$ cat config.mk
export PLATFORM = asap7
export DESIGN_NAME = mbldcm_umul
export DESIGN_NICKNAME = d
export VERILOG_FILES = /design/src/rtl/mbldcm_umul.sv
export SDC_FILE = /design/constraint.sdc
export NUM_CORES = 1
export LEC_CHECK = 0
export ABC_AREA = 0
export BUFFER_PORTS_ARGS = -buffer_cell BUFx2_ASAP7_75t_R
export CAP_MARGIN = 20
export CORE_ASPECT_RATIO = 0.7
export CORE_UTILIZATION = 35
export CORNER = WC
export DETAILED_ROUTE_END_ITERATION = 10
export HOLD_SLACK_MARGIN = 3.0
export PLACE_DENSITY = 0.58
export SLEW_MARGIN = 10
export SYNTH_ARGS = -nofsm -noshare
export SYNTH_HDL_FRONTEND = slang
export SYNTH_SLANG_ARGS = --single-unit
$ cat constraint.sdc
# times in ps, capacitances in fF
create_clock -name iClock -period 880 [get_ports iClock]
set_input_delay 132 -clock iClock [delete_from_list [all_inputs] [get_ports iClock]]
set_output_delay 132 -clock iClock [all_outputs]
set_load 10 [all_outputs]
$ cat src/rtl/mbldcm_umul.sv
`default_nettype none
// ============================================================================
// Module   : mbldcm_umul
// Purpose  : Iterative radix-2 shift-add unsigned multiplier (IDLE/RUN/DONE).
//            One multiplier bit is retired per enabled clock, LSB first.
//            Optional macro MBLDCM_UMUL_EARLY_TERM_EN ends RUN as soon as the
//            remaining multiplier bits are all zero.
// Revision : 1.0 - initial release
// ============================================================================
module mbldcm_umul #(
  parameter int pWidthMcand  = 16,
  parameter int pWidthMplier = 16
) (
  input  logic                                iClock,
  input  logic                                iReset_n,
  input  logic                                iEnable,
  input  logic                                iStart,
  input  logic [pWidthMcand-1:0]              iMcand,
  input  logic [pWidthMplier-1:0]             iMplier,
  output logic                                oBusy,
  output logic                                oValid,
  output logic [pWidthMcand+pWidthMplier-1:0] oProduct
);

  localparam int c_pw = pWidthMcand + pWidthMplier;
  localparam int c_cw = $clog2(pWidthMplier);
  localparam logic [c_cw-1:0] c_last = c_cw'(pWidthMplier - 1);

  localparam logic [1:0] c_st_idle = 2'd0;
  localparam logic [1:0] c_st_run  = 2'd1;
  localparam logic [1:0] c_st_done = 2'd2;

  logic [1:0]              r_state;
  logic [c_pw-1:0]         r_mcand;    // multiplicand pre-shifted to the current bit index
  logic [c_pw-1:0]         r_acc;
  logic [c_pw-1:0]         r_product;
  logic [pWidthMplier-1:0] r_mplier;   // multiplier bits not yet processed
  logic [c_cw-1:0]         r_count;

  logic [c_pw-1:0]         w_acc_next;
  logic [pWidthMplier-1:0] w_mplier_next;
  logic                    w_last;

  // Next accumulator / remaining multiplier and the end-of-run condition
  always_comb begin
    w_acc_next    = r_acc + (r_mplier[0] ? r_mcand : '0);
    w_mplier_next = r_mplier >> 1;
`ifdef MBLDCM_UMUL_EARLY_TERM_EN
    w_last        = (r_count == c_last) || (w_mplier_next == '0);
`else
    w_last        = (r_count == c_last);
`endif
  end

  // Control FSM and datapath; everything frozen while iEnable is low
  always_ff @(posedge iClock or negedge iReset_n) begin
    if (!iReset_n) begin
      r_state   <= c_st_idle;
      r_mcand   <= '0;
      r_acc     <= '0;
      r_product <= '0;
      r_mplier  <= '0;
      r_count   <= '0;
    end else if (iEnable) begin
      case (r_state)
        c_st_idle: begin
          if (iStart) begin
            r_mcand  <= {{pWidthMplier{1'b0}}, iMcand};
            r_mplier <= iMplier;
            r_acc    <= '0;
            r_count  <= '0;
            r_state  <= c_st_run;
          end
        end
        c_st_run: begin
          r_acc    <= w_acc_next;
          r_mplier <= w_mplier_next;
          r_mcand  <= r_mcand << 1;
          r_count  <= r_count + 1'b1;
          if (w_last) begin
            r_product <= w_acc_next;
            r_state   <= c_st_done;
          end
        end
        c_st_done: begin
          // Start requests are deliberately not honoured here
          r_state <= c_st_idle;
        end
        default: begin
          r_state <= c_st_idle;
        end
      endcase
    end
  end

  assign oBusy    = (r_state != c_st_idle);
  assign oValid   = (r_state == c_st_done);
  assign oProduct = r_product;

endmodule
`default_nettype wire

==> flow_summary_export.csv, run 1 <==
group,metric,value,unit
power_and_ir_drop,vdd_drop_max,2.14,mV
sta,fin_crit,695,ps
clock_network,cts.sinks,118,
detailed_routing,vias_per_cell,8.00,
cells_and_area,final_layout_size_suffix_gt1_share,34.7,%
setup_path,end_kind,"flip-flop",
setup_path,required,959,ps
die,die_h,18.7,µm
setup_path,cp-start-kind,"flip-flop",
logic_synthesis,synth_seq_cells,118,
logic_synthesis,synth-compound-area-share,29.2,%
clock_network,postCtsResizedCells,0,
logic_synthesis,synthSimpleGateAreaFrac,18.3,%
detailed_routing,drt-total-wl,3230,µm
clock_network,path_clk_slew,18,ps
sta,hold_viol,0,
die,die_w,25.9,µm
clock_network,insertion_delay,118,ps
sta,setup_viol,0,
cells_and_area,stdcell_area,153,µm²
sta,fin_worst_skew,10.7,ps
sta,timing.fmax,1.44,GHz
die,io-pin-count,70,
die,start_util,35.5,%
sta,drv_slew,0,
detailed_routing,drt-initial-drc-count,263,
cells_and_area,diodes,0,
placed_design,dpl_cell_area,146,µm²
logic_synthesis,synth_cell_type_count,42,
cells_and_area,fillers,1903,
cells_and_area,regArea,44.7,µm²
placed_design,gp_congestion,0.574,
clock_network,ctsHtreeMaxLevel,4,
logic_synthesis,ys_seq_area_share,32.1,%
sta,whs,31.9,ps
sta,setup_tns,0,ps
detailed_routing,wire_per_inst,2.55,µm
grt,first_global_vias,8492,
logic_synthesis,synthFlopType,"DFFASRHQNx1",
cells_and_area,area_growth,9.76,%
die,fp.coreArea,392,µm²
placed_design,port_buffers,69,
sta,worstMarginPinSlew,226,ps
placed_design,dp_hpwl,2360,µm
run,cap_violations,0,
logic_synthesis,synth_xor_xnor_area_share,9.56,%
grt,grt_usage,8.18,%
logic_synthesis,synth_comb_area_leader,"compound AO/OA/AOI/OAI gates",
setup_path,cp.arrival,774,ps
cells_and_area,fin_nets,1170,
clock_network,cts_tree,"done",
sta,finalCritPeriodShare,78.9,%
logic_synthesis,synth.cell_area,139,µm²
die,rows,61,
power_and_ir_drop,finalPower,1.30,mW
grt,grt_pass1_wl,4900,µm
detailed_routing,dr.pass1.iters,4,
clock_network,numCtsBuffers,17,
sta,relSlewSlack,29.4,%
logic_synthesis,synth_cells,1025,
sta,rsz0062_at_grt,"false",
logic_synthesis,synthAdderAreaFrac,1.84,%
grt,grt_max_degree,71,
clock_network,cts_root_buffer,"BUFx8",
logic_synthesis,postSynthAreaPerCell,0.136,µm²
status,outcome,"complete, no violations",
grt,overflow,0,
clock_network,cts_max_path_buffers,2,
min_path,min_path_type,"input pin to async pin",
detailed_routing,vias,10100,
cells_and_area,multi_input_area,82.1,µm²
setup_path,path_class,"flip-flop to flip-flop",
detailed_routing,ant_nets,0,
setup_path,path_max_fanout,30,
die,dieArea,483,µm²
logic_synthesis,yosys_warnings,1,
detailed_routing,drcViolationCount,0,
clock_network,holdBufCountCts,0,
power_and_ir_drop,powerDensity,8490,mW/mm²
power_and_ir_drop,leakage,1480,nW
logic_synthesis,synthArstFlopShare,100,%
clock_network,postCtsSetupRepairBufs,0,
through the flow:
step,util [%],worst slack (ps),cells
floorplan,-,79.3,1142
global placement,37.2,212,1236
detailed placement,37.2,198,1236
CTS,39.0,191,1268
global route,39.0,170,1268
finish,39.0,185,1268
critical path, stage by stage (launching register included):
cell,delay [ps]
DFFASRHQNx1,127
BUFx5,85
NOR2x1,35
XNOR2x2,63
AO32x1,71
NAND2x1,53
OA31x2,64
OA222x2,68
OA22x2,39
AND3x1,36
per-layer routing:
layer / part of all wire, % / GRT usage (%) / vias to the layer above / wire, µm
M1: - / - / 3637 / -
M6: 0 / 0 / 0 / 0
M5: 1.4 / 1.47 / 0 / 46
M4: 11 / 2.94 / 53 / 344
M2: 47 / 22.9 / 5870 / 1510
M7: 0 / 0 / - / 0
M3: 41 / 13.2 / 587 / 1320
final cells by class:
class | count | share of cell area [%]
tap | 122 | 2.32
sequential | 118 | 29.2
timing repair buffer | 84 | 4.18
inverter | 87 | 2.51
tie | 118 | 3.37
clock inverter | 12 | 0.886
clock buffer | 20 | 3.83
multi-input combinational | 707 | 53.7
cell usage after synthesis, types with 4 or more instances:
cell / n / area share, %
OAI22x1: 31 / 3.2
OA211x2: 36 / 3.0
AO32x1: 35 / 2.9
BUFx2: 102 / 5.3
XNOR2x2: 47 / 5.4
AND4x1: 16 / 1.2
XOR2x2: 35 / 4.0
AO31x2: 24 / 4.0
OA21x2: 18 / 1.3
AO221x1: 8 / 0.84
OA31x2: 5 / 0.78
NAND2x1: 72 / 4.5
INVx1: 86 / 2.7
AND3x1: 37 / 2.3
AO22x1: 6 / 0.56
DFFASRHQNx1: 118 / 32
AOI21x1: 48 / 4.0
NOR2x1: 48 / 3.0
OR3x1: 18 / 1.1
NAND3x1: 4 / 0.46
MAJx2: 18 / 1.7
BUFx3: 5 / 0.31
OA22x2: 4 / 0.42
AND2x2: 54 / 3.4
AO211x2: 4 / 0.67
OAI21x1: 12 / 1.0
OR2x2: 32 / 2.0
OR4x1: 4 / 0.29
AO21x1: 76 / 4.8
path summary, 6_finish.rpt:
kind | slack (ps) | depth (start not counted) | from | to
setup / recovery | 185 | 9 | r_mplier[0] | oProduct[31]
hold / removal | 32 | 1 | iReset_n | oProduct[10]
setup reg to reg | 185 | 9 | r_mplier[0] | oProduct[31]
hold reg to reg | 82 | 1 | r_mplier[1] | r_mplier[1]
max in group asynchronous | 663 | 2 | iReset_n | r_mplier[14]
min in group iClock | 65 | 3 | iMplier[15] | r_mplier[15]
sequential cells by signal, summed over array words and instances, names as in the netlist:
name      count
r_mcand      32
r_mplier     16
oProduct     32
r_state       2
r_count       4
r_acc        32
placed cells by master (no fill, tap or decap), types with 8 or more instances in the layout:
cell type / count
AND2x2: 54
BUFx2: 75
NOR2x1: 48
AO32x1: 35
OAI22x1: 31
OAI21x1: 12
XOR2x2: 35
MAJx2: 18
AND4x1: 16
OA21x2: 18
TIEHIx1: 118
BUFx16f: 16
OR2x2: 32
AND3x1: 37
AOI21x1: 48
AO21x1: 76
AO31x2: 24
DFFASRHQNx1: 118
AO221x1: 8
NAND2x1: 72
OR3x1: 18
INVx1: 86
XNOR2x2: 47
OA211x2: 36
power by group:
part           switching (mW)  internal (mW)
Combinational           0.427          0.381
Sequential             0.0930          0.210
Clock                  0.0679          0.117
Total                   0.588          0.708
kinds of logic after synthesis:
kind of cell,count (synthesis)
AO/OA/AOI/OAI,320
AND/OR/NAND/NOR,285
buffers and inverters,199
flip-flops,118
XOR/XNOR,83
adder cells (fa/ha/maj),19
other,1
(Power assumes the default switching activity.)
==> run 2, diff against run 1 <==
--- a/config.mk
+++ b/config.mk
@@ -5,7 +5,7 @@
 export SDC_FILE = /design/constraint.sdc
 export NUM_CORES = 1
 export LEC_CHECK = 0
-export ABC_AREA = 0
+export ABC_AREA = 1
 export BUFFER_PORTS_ARGS = -buffer_cell BUFx2_ASAP7_75t_R
 export CAP_MARGIN = 20
 export CORE_ASPECT_RATIO = 0.7
==> constraint.sdc (replaced) <==
# times in ps, capacitances in fF
create_clock -name iClock -period 687 [get_ports iClock]
set_input_delay 103.05 -clock iClock [delete_from_list [all_inputs] [get_ports iClock]]
set_output_delay 103.05 -clock iClock [all_outputs]
set_load 10 [all_outputs]
==> run 2 against run 1 <==
Against the previous run:
- synthesized area decreased by 4.2%
- first-iteration DRC count decreased by 42%
- die area decreased by 3.8%
- flip-flop and latch count unchanged
- clock skew increased by 0.84 ps
- synthesized cell count increased by 0.39%
- fmax increased by 10%
- largest power group unchanged
==> flow_summary_export.csv, run 2 <==
group,metric,value,unit
die,die_h,18.3,µm
logic_synthesis,yosys.area.top_type_share,33.5,%
placed_design,port_buffers,69,
logic_synthesis,ys_seq_area_share,33.5,%
clock_network,cts_tree,"done",
logic_synthesis,synth_cells,1029,
sta,relSlewSlack,20.4,%
logic_synthesis,synth.most_common_cell,"INVx1",
sta,fin_crit,629,ps
detailed_routing,dr.pass1.iters,4,
logic_synthesis,postSynthAreaPerCell,0.130,µm²
setup_path,cpMostUsedCell,"NOR2x1",
sta,whs,11.7,ps
min_path,min_path_type,"input pin to async pin",
power_and_ir_drop,seq_power_share,24.7,%
cells_and_area,fillers,1850,
grt,overflow,0,
sta,hold_viol,0,
power_and_ir_drop,p_sw_share,48.5,%
detailed_routing,drcViolationCount,0,
sta,setup_tns,0,ps
cells_and_area,final_layout_size_suffix_gt1_share,21.8,%
clock_network,holdBufCountCts,0,
clock_network,postCtsSetupRepairBufs,0,
die,fp.coreArea,377,µm²
power_and_ir_drop,power_frac_clock,18.5,%
setup_path,rr_endpoint,"oProduct[25]",
setup_path,r2r-start,"r_mplier[0]",
logic_synthesis,synth_area_leaders,"DFFASRHQNx1 33%, AOI21x1 8.3%, NAND2x1 8.1%, OAI21x1 7.9%, NOR2x1 7.6%",
setup_path,end_kind,"flip-flop",
logic_synthesis,yosysTopAreaCell,"DFFASRHQNx1",
grt,grt_pass1_wl,4660,µm
power_and_ir_drop,internal-power,667,µW
clock_network,cts_max_path_buffers,2,
placed_design,gp_congestion,0.588,
sta,finalCritPeriodShare,91.5,%
detailed_routing,wire_per_inst,2.28,µm
detailed_routing,drt-initial-drc-count,152,
clock_network,cts_root_buffer,"BUFx8",
power_and_ir_drop,switchingPower,629,µW
logic_synthesis,synth_seq_cells,118,
power_and_ir_drop,powerDensity,8500,mW/mm²
grt,grt_usage,8.07,%
setup_path,path_max_fanout,33,
die,dieArea,465,µm²
detailed_routing,drt-total-wl,3060,µm
placed_design,dp_hpwl,2450,µm
die,rows,60,
cells_and_area,final_cell_mix,"174 x INVx1, 123 x NAND2x1, 118 x DFFASRHQNx1, 118 x TIEHIx1, 116 x NOR2x1",
die,die_w,25.4,µm
sta,rsz0062_at_grt,"false",
setup_path,slowest_stage,"DFFASRHQNx1",
cells_and_area,fin_nets,1246,
setup_path,path_cells,"BUFx6f -> NOR2x2 -> XOR2x2 -> NOR2x1 -> INVx1 -> NOR2x1 -> NAND2x1 -> NOR2x1 -> AOI211x1 -> OAI21x1 -> NAND2x1",
die,io-pin-count,70,
setup_path,rr_worst_depth,11,
sta,fin_worst_skew,11.5,ps
clock_network,cts.sinks,118,
setup_path,r2r_setup_slack,58,ps
setup_path,cp.arrival,707,ps
logic_synthesis,synthFlopType,"DFFASRHQNx1",
cells_and_area,area_growth,14.1,%
sta,timing.fmax,1.59,GHz
logic_synthesis,synth_cell_type_count,37,
detailed_routing,vias_per_cell,6.97,
clock_network,ctsHtreeMaxLevel,4,
logic_synthesis,synthArstFlopShare,100,%
die,start_util,35.4,%
clock_network,postCtsResizedCells,0,
detailed_routing,vias,9349,
status,outcome,"complete, no violations",
cells_and_area,diodes,0,
sta,setup_viol,0,
grt,first_global_vias,8251,
detailed_routing,ant_nets,0,
logic_synthesis,synthTopCellsByCount,"177 x INVx1, 123 x NAND2x1, 118 x DFFASRHQNx1, 116 x NOR2x1, 95 x AOI21x1",
sta,drv_slew,0,
run,cap_violations,0,
power_and_ir_drop,pwr-share-comb,56.8,%
clock_network,insertion_delay,118,ps
power_and_ir_drop,vdd_drop_max,2.84,mV
sta,worstMarginPinSlew,255,ps
setup_path,path_class,"flip-flop to flip-flop",
setup_path,critPathMaxStageDelay,92,ps
logic_synthesis,yosys_warnings,1,
power_and_ir_drop,leakage,1470,nW
grt,grt_max_degree,65,
clock_network,numCtsBuffers,17,
logic_synthesis,synth.cell_area,134,µm²
clock_network,path_clk_slew,18,ps
setup_path,cp-start-kind,"flip-flop",
setup_path,required,765,ps
cells_and_area,final_common_cell,"INVx1",
[run 2: routing by layer]
layer / routed length, µm / vias to the layer above / global-route usage, %
M7: 0 / - / 0
M2: 1530 / 5247 / 23.5
M5: 54 / 0 / 1.47
M4: 310 / 62 / 3.17
M6: 0 / 0 / 0
M3: 1170 / 519 / 12.1
M1: - / 3521 / -
[run 2: worst max path at each step]
stage	startpoint	endpoint	slack, ps	depth (start not counted)
floorplan	r_mplier[0]	r_acc[24]	117	14
finish	r_mplier[0]	oProduct[25]	58	11
global route	r_mplier[0]	oProduct[25]	39	11
global placement	r_mplier[0]	oProduct[25]	87	11
detailed placement	r_mplier[0]	r_acc[24]	75	12
CTS	r_mplier[0]	r_acc[24]	68	12
[run 2: cell families after synthesis]
group / count (synthesis) / share of synthesized area, %
and+or+nand+nor: 334 / 25.1
AOI/OAI and AO/OA: 304 / 26.1
buffers and inverters: 219 / 8.84
DFF: 118 / 33.5
xor gates and xnor gates: 51 / 6.16
adders and majority gates: 2 / 0.251
other: 1 / 0.0327
[run 2: cell type report]
| type | count | area [µm²] | share of cell area, % |
|---|---|---|---|
| clock buffers | 19 | 5.72 | 3.75 |
| clock inverters | 13 | 2.00 | 1.31 |
| inverters | 183 | 8.16 | 5.35 |
| multi-input cells | 691 | 77.0 | 50.5 |
| flip-flops and latches | 118 | 44.7 | 29.3 |
| well taps | 120 | 3.50 | 2.29 |
| tie cells | 118 | 5.16 | 3.38 |
| repair buffers | 80 | 6.21 | 4.07 |
[run 2: worst max-delay path: cells and delay by family (launching register included)]
kind	cells	cell delay [ps]
AOI/OAI and AO/OA	2	72
xor gates and xnor gates	1	74
buffers and inverters	2	100
DFF	1	91
and+or+nand+nor	6	222
[run 2: power by group through the flow]
stage / clock network [mW] / registers [mW] / logic (mW)
floorplan: 0 / 0.311 / 0.653
global placement: 0 / 0.322 / 0.736
detailed placement: 0 / 0.321 / 0.740
CTS: 0.243 / 0.320 / 0.741
global route: 0.249 / 0.325 / 0.775
finish: 0.240 / 0.320 / 0.737
[run 2: stage by stage]
step / instance area (µm²) / instances / power [mW] / util [%] / setup WS [ps]
finish: 152 / 1342 / 1.30 / 40.4 / 58.2
global route: 152 / 1342 / 1.35 / 40.4 / 39.1
CTS: 152 / 1342 / 1.30 / 40.4 / 68.4
detailed placement: 145 / 1310 / 1.06 / 38.4 / 74.6
global placement: 145 / 1310 / 1.06 / 38.4 / 87.1
floorplan: 139 / 1146 / 0.964 / - / 117
==> run 3, diff against run 2 <==
--- a/config.mk
+++ b/config.mk
@@ -6,14 +6,15 @@
 export NUM_CORES = 1
 export LEC_CHECK = 0
 export ABC_AREA = 1
-export BUFFER_PORTS_ARGS = -buffer_cell BUFx2_ASAP7_75t_R
 export CAP_MARGIN = 20
 export CORE_ASPECT_RATIO = 0.7
 export CORE_UTILIZATION = 35
 export CORNER = WC
 export DETAILED_ROUTE_END_ITERATION = 10
+export DONT_BUFFER_PORTS = 1
 export HOLD_SLACK_MARGIN = 3.0
-export PLACE_DENSITY = 0.58
+export PLACE_DENSITY = 0.56
+export SKIP_CTS_REPAIR_TIMING = 1
 export SLEW_MARGIN = 10
 export SYNTH_ARGS = -nofsm -noshare
 export SYNTH_HDL_FRONTEND = slang
==> run 3 against run 2 <==
Against the previous run:
- the run now ends with max-slew violations unresolved
- highest routed layer is now M6
- die area unchanged
- via count decreased by 2.6%
- flip-flop and latch count stayed put
- register-to-register slack better by 6 ps
- clock power about the same
- clock skew is 14 ps higher
- design area decreased by 3.3%
==> flow_summary_export.csv, run 3 (synthesis gave the netlist of run 2 again) <==
group,metric,value,unit
status,outcome,"finished, violations left",
status,failed_checks,"max-slew violations",
die,io-pin-count,70,
detailed_routing,m2Wirelength,1510,µm
setup_path,required,762,ps
sta,fin_worst_skew,25.1,ps
power_and_ir_drop,leakage,1400,nW
die,dieArea,465,µm²
cells_and_area,final_cell_mix,"174 x INVx1, 123 x NAND2x1, 118 x DFFASRHQNx1, 118 x TIEHIx1, 116 x NOR2x1",
cells_and_area,multi_input_area,77.0,µm²
setup_path,path_max_fanout,19,
detailed_routing,vias_per_cell,7.13,
sta,relSlewSlack,-10.7,%
cells_and_area,regArea,44.7,µm²
cells_and_area,area_growth,10.3,%
min_path,min_path_type,"input pin to async pin",
cells_and_area,fin_nets,1182,
detailed_routing,dr_wl_m4,294,µm
detailed_routing,dr.pass1.iters,4,
clock_network,cts.sinks,118,
detailed_routing,wire_per_inst,2.37,µm
clock_network,numCtsBuffers,17,
detailed_routing,drt-total-wl,3040,µm
clock_network,path_clk_slew,18,ps
sta,fin_crit,623,ps
power_and_ir_drop,powerDensity,8640,mW/mm²
placed_design,dp_hpwl,2400,µm
sta,timing.fmax,1.60,GHz
setup_path,end_kind,"flip-flop",
setup_path,path_class,"flip-flop to flip-flop",
grt,grt_max_degree,119,
sta,hold_viol,0,
setup_path,cp.arrival,698,ps
clock_network,ctsHtreeMaxLevel,4,
grt,overflow,0,
clock_network,cts_max_path_buffers,2,
sta,finalCritPeriodShare,90.7,%
clock_network,cts_tree,"done",
run,cap_violations,0,
detailed_routing,wl_m3,1180,µm
clock_network,cts_root_buffer,"BUFx8",
sta,worstMarginPinSlew,354,ps
placed_design,port_buffers,0,
sta,setup_tns,0,ps
placed_design,gp_congestion,0.572,
power_and_ir_drop,vdd_drop_max,2.41,mV
sta,drv_slew,38,
die,die_w,25.4,µm
die,fp.coreArea,377,µm²
die,die_h,18.3,µm
cells_and_area,stdcell_area,147,µm²
detailed_routing,drcViolationCount,0,
detailed_routing,vias,9109,
cells_and_area,diodes,0,
placed_design,dpl_cell_area,140,µm²
cells_and_area,fillers,1875,
cells_and_area,final_common_cell,"INVx1",
die,rows,60,
grt,first_global_vias,7803,
grt,grt_pass1_wl,4610,µm
sta,rsz0062_at_grt,"false",
detailed_routing,drt-initial-drc-count,239,
die,start_util,35.4,%
grt,grt_usage,8.10,%
setup_path,cp-start-kind,"flip-flop",
clock_network,insertion_delay,129,ps
detailed_routing,ant_nets,0,
sta,setup_viol,0,
cells_and_area,final_layout_size_suffix_gt1_share,17.5,%
[run 3: worst max-delay path: stages (launching register included)]
cell and delay, ps:
DFFASRHQNx1 85, BUFx6f 55, BUFx5 66, NOR2x2 29
XOR2x2 71, INVx1 29, NAND2x1 39, NOR2x1 37
AND2x2 46, NAND3x1 33, INVx1 21, OAI21x1 21
NAND2x1 22, OAI21x1 20
[run 3: power breakdown]
part | switching [mW] | internal (mW) | leakage [nW] | total [mW]
Combinational | 0.469 | 0.241 | 980 | 0.712
Clock | 0.0851 | 0.157 | 150 | 0.242
Sequential | 0.0611 | 0.258 | 267 | 0.320
[run 3: layout make-up]
cell class | instances | share of cell area, %
inverters | 183 | 5.54
well taps | 120 | 2.37
tie cells | 118 | 3.50
clock buffers | 21 | 4.13
flip-flops and latches | 118 | 30.3
repair buffers | 16 | 1.01
clock inverters | 11 | 0.860
multi-input cells | 691 | 52.2
[run 3: stage by stage]
stage	hold WS [ps]	instances	power (mW)	util (%)	worst slack, ps
after global placement	81.3	1242	1.03	37.0	76.6
after CTS	-41.8	1274	1.28	39.0	64.0
after global routing	11.3	1278	1.33	39.1	37.1
after detailed placement	82.3	1242	1.03	37.0	70.6
after floorplan	74.8	1146	0.964	-	117
final	8.73	1278	1.27	39.1	63.9
[run 3: routing by layer]
layer / GRT usage (%) / vias up / share of wire, %
M2: 23.5 / 5221 / 50
M5: 1.69 / 2 / 1.8
M4: 3.38 / 64 / 9.7
M3: 11.9 / 430 / 39
M7: 0 / - / 0
M6: 0 / 0 / 0.099
M1: - / 3392 / -
[run 3: final timing paths]
kind,from,endpoint,slack (ps),cells past startpoint
max,r_mplier[0],r_acc[24],64,13
min,iReset_n,r_mcand[22],9,1
max reg2reg,r_mplier[0],r_acc[24],64,13
min reg2reg,r_mplier[6],r_mplier[6],82,1
max in group asynchronous,iReset_n,r_acc[13],559,1
min in group iClock,iMplier[15],r_mplier[15],15,2
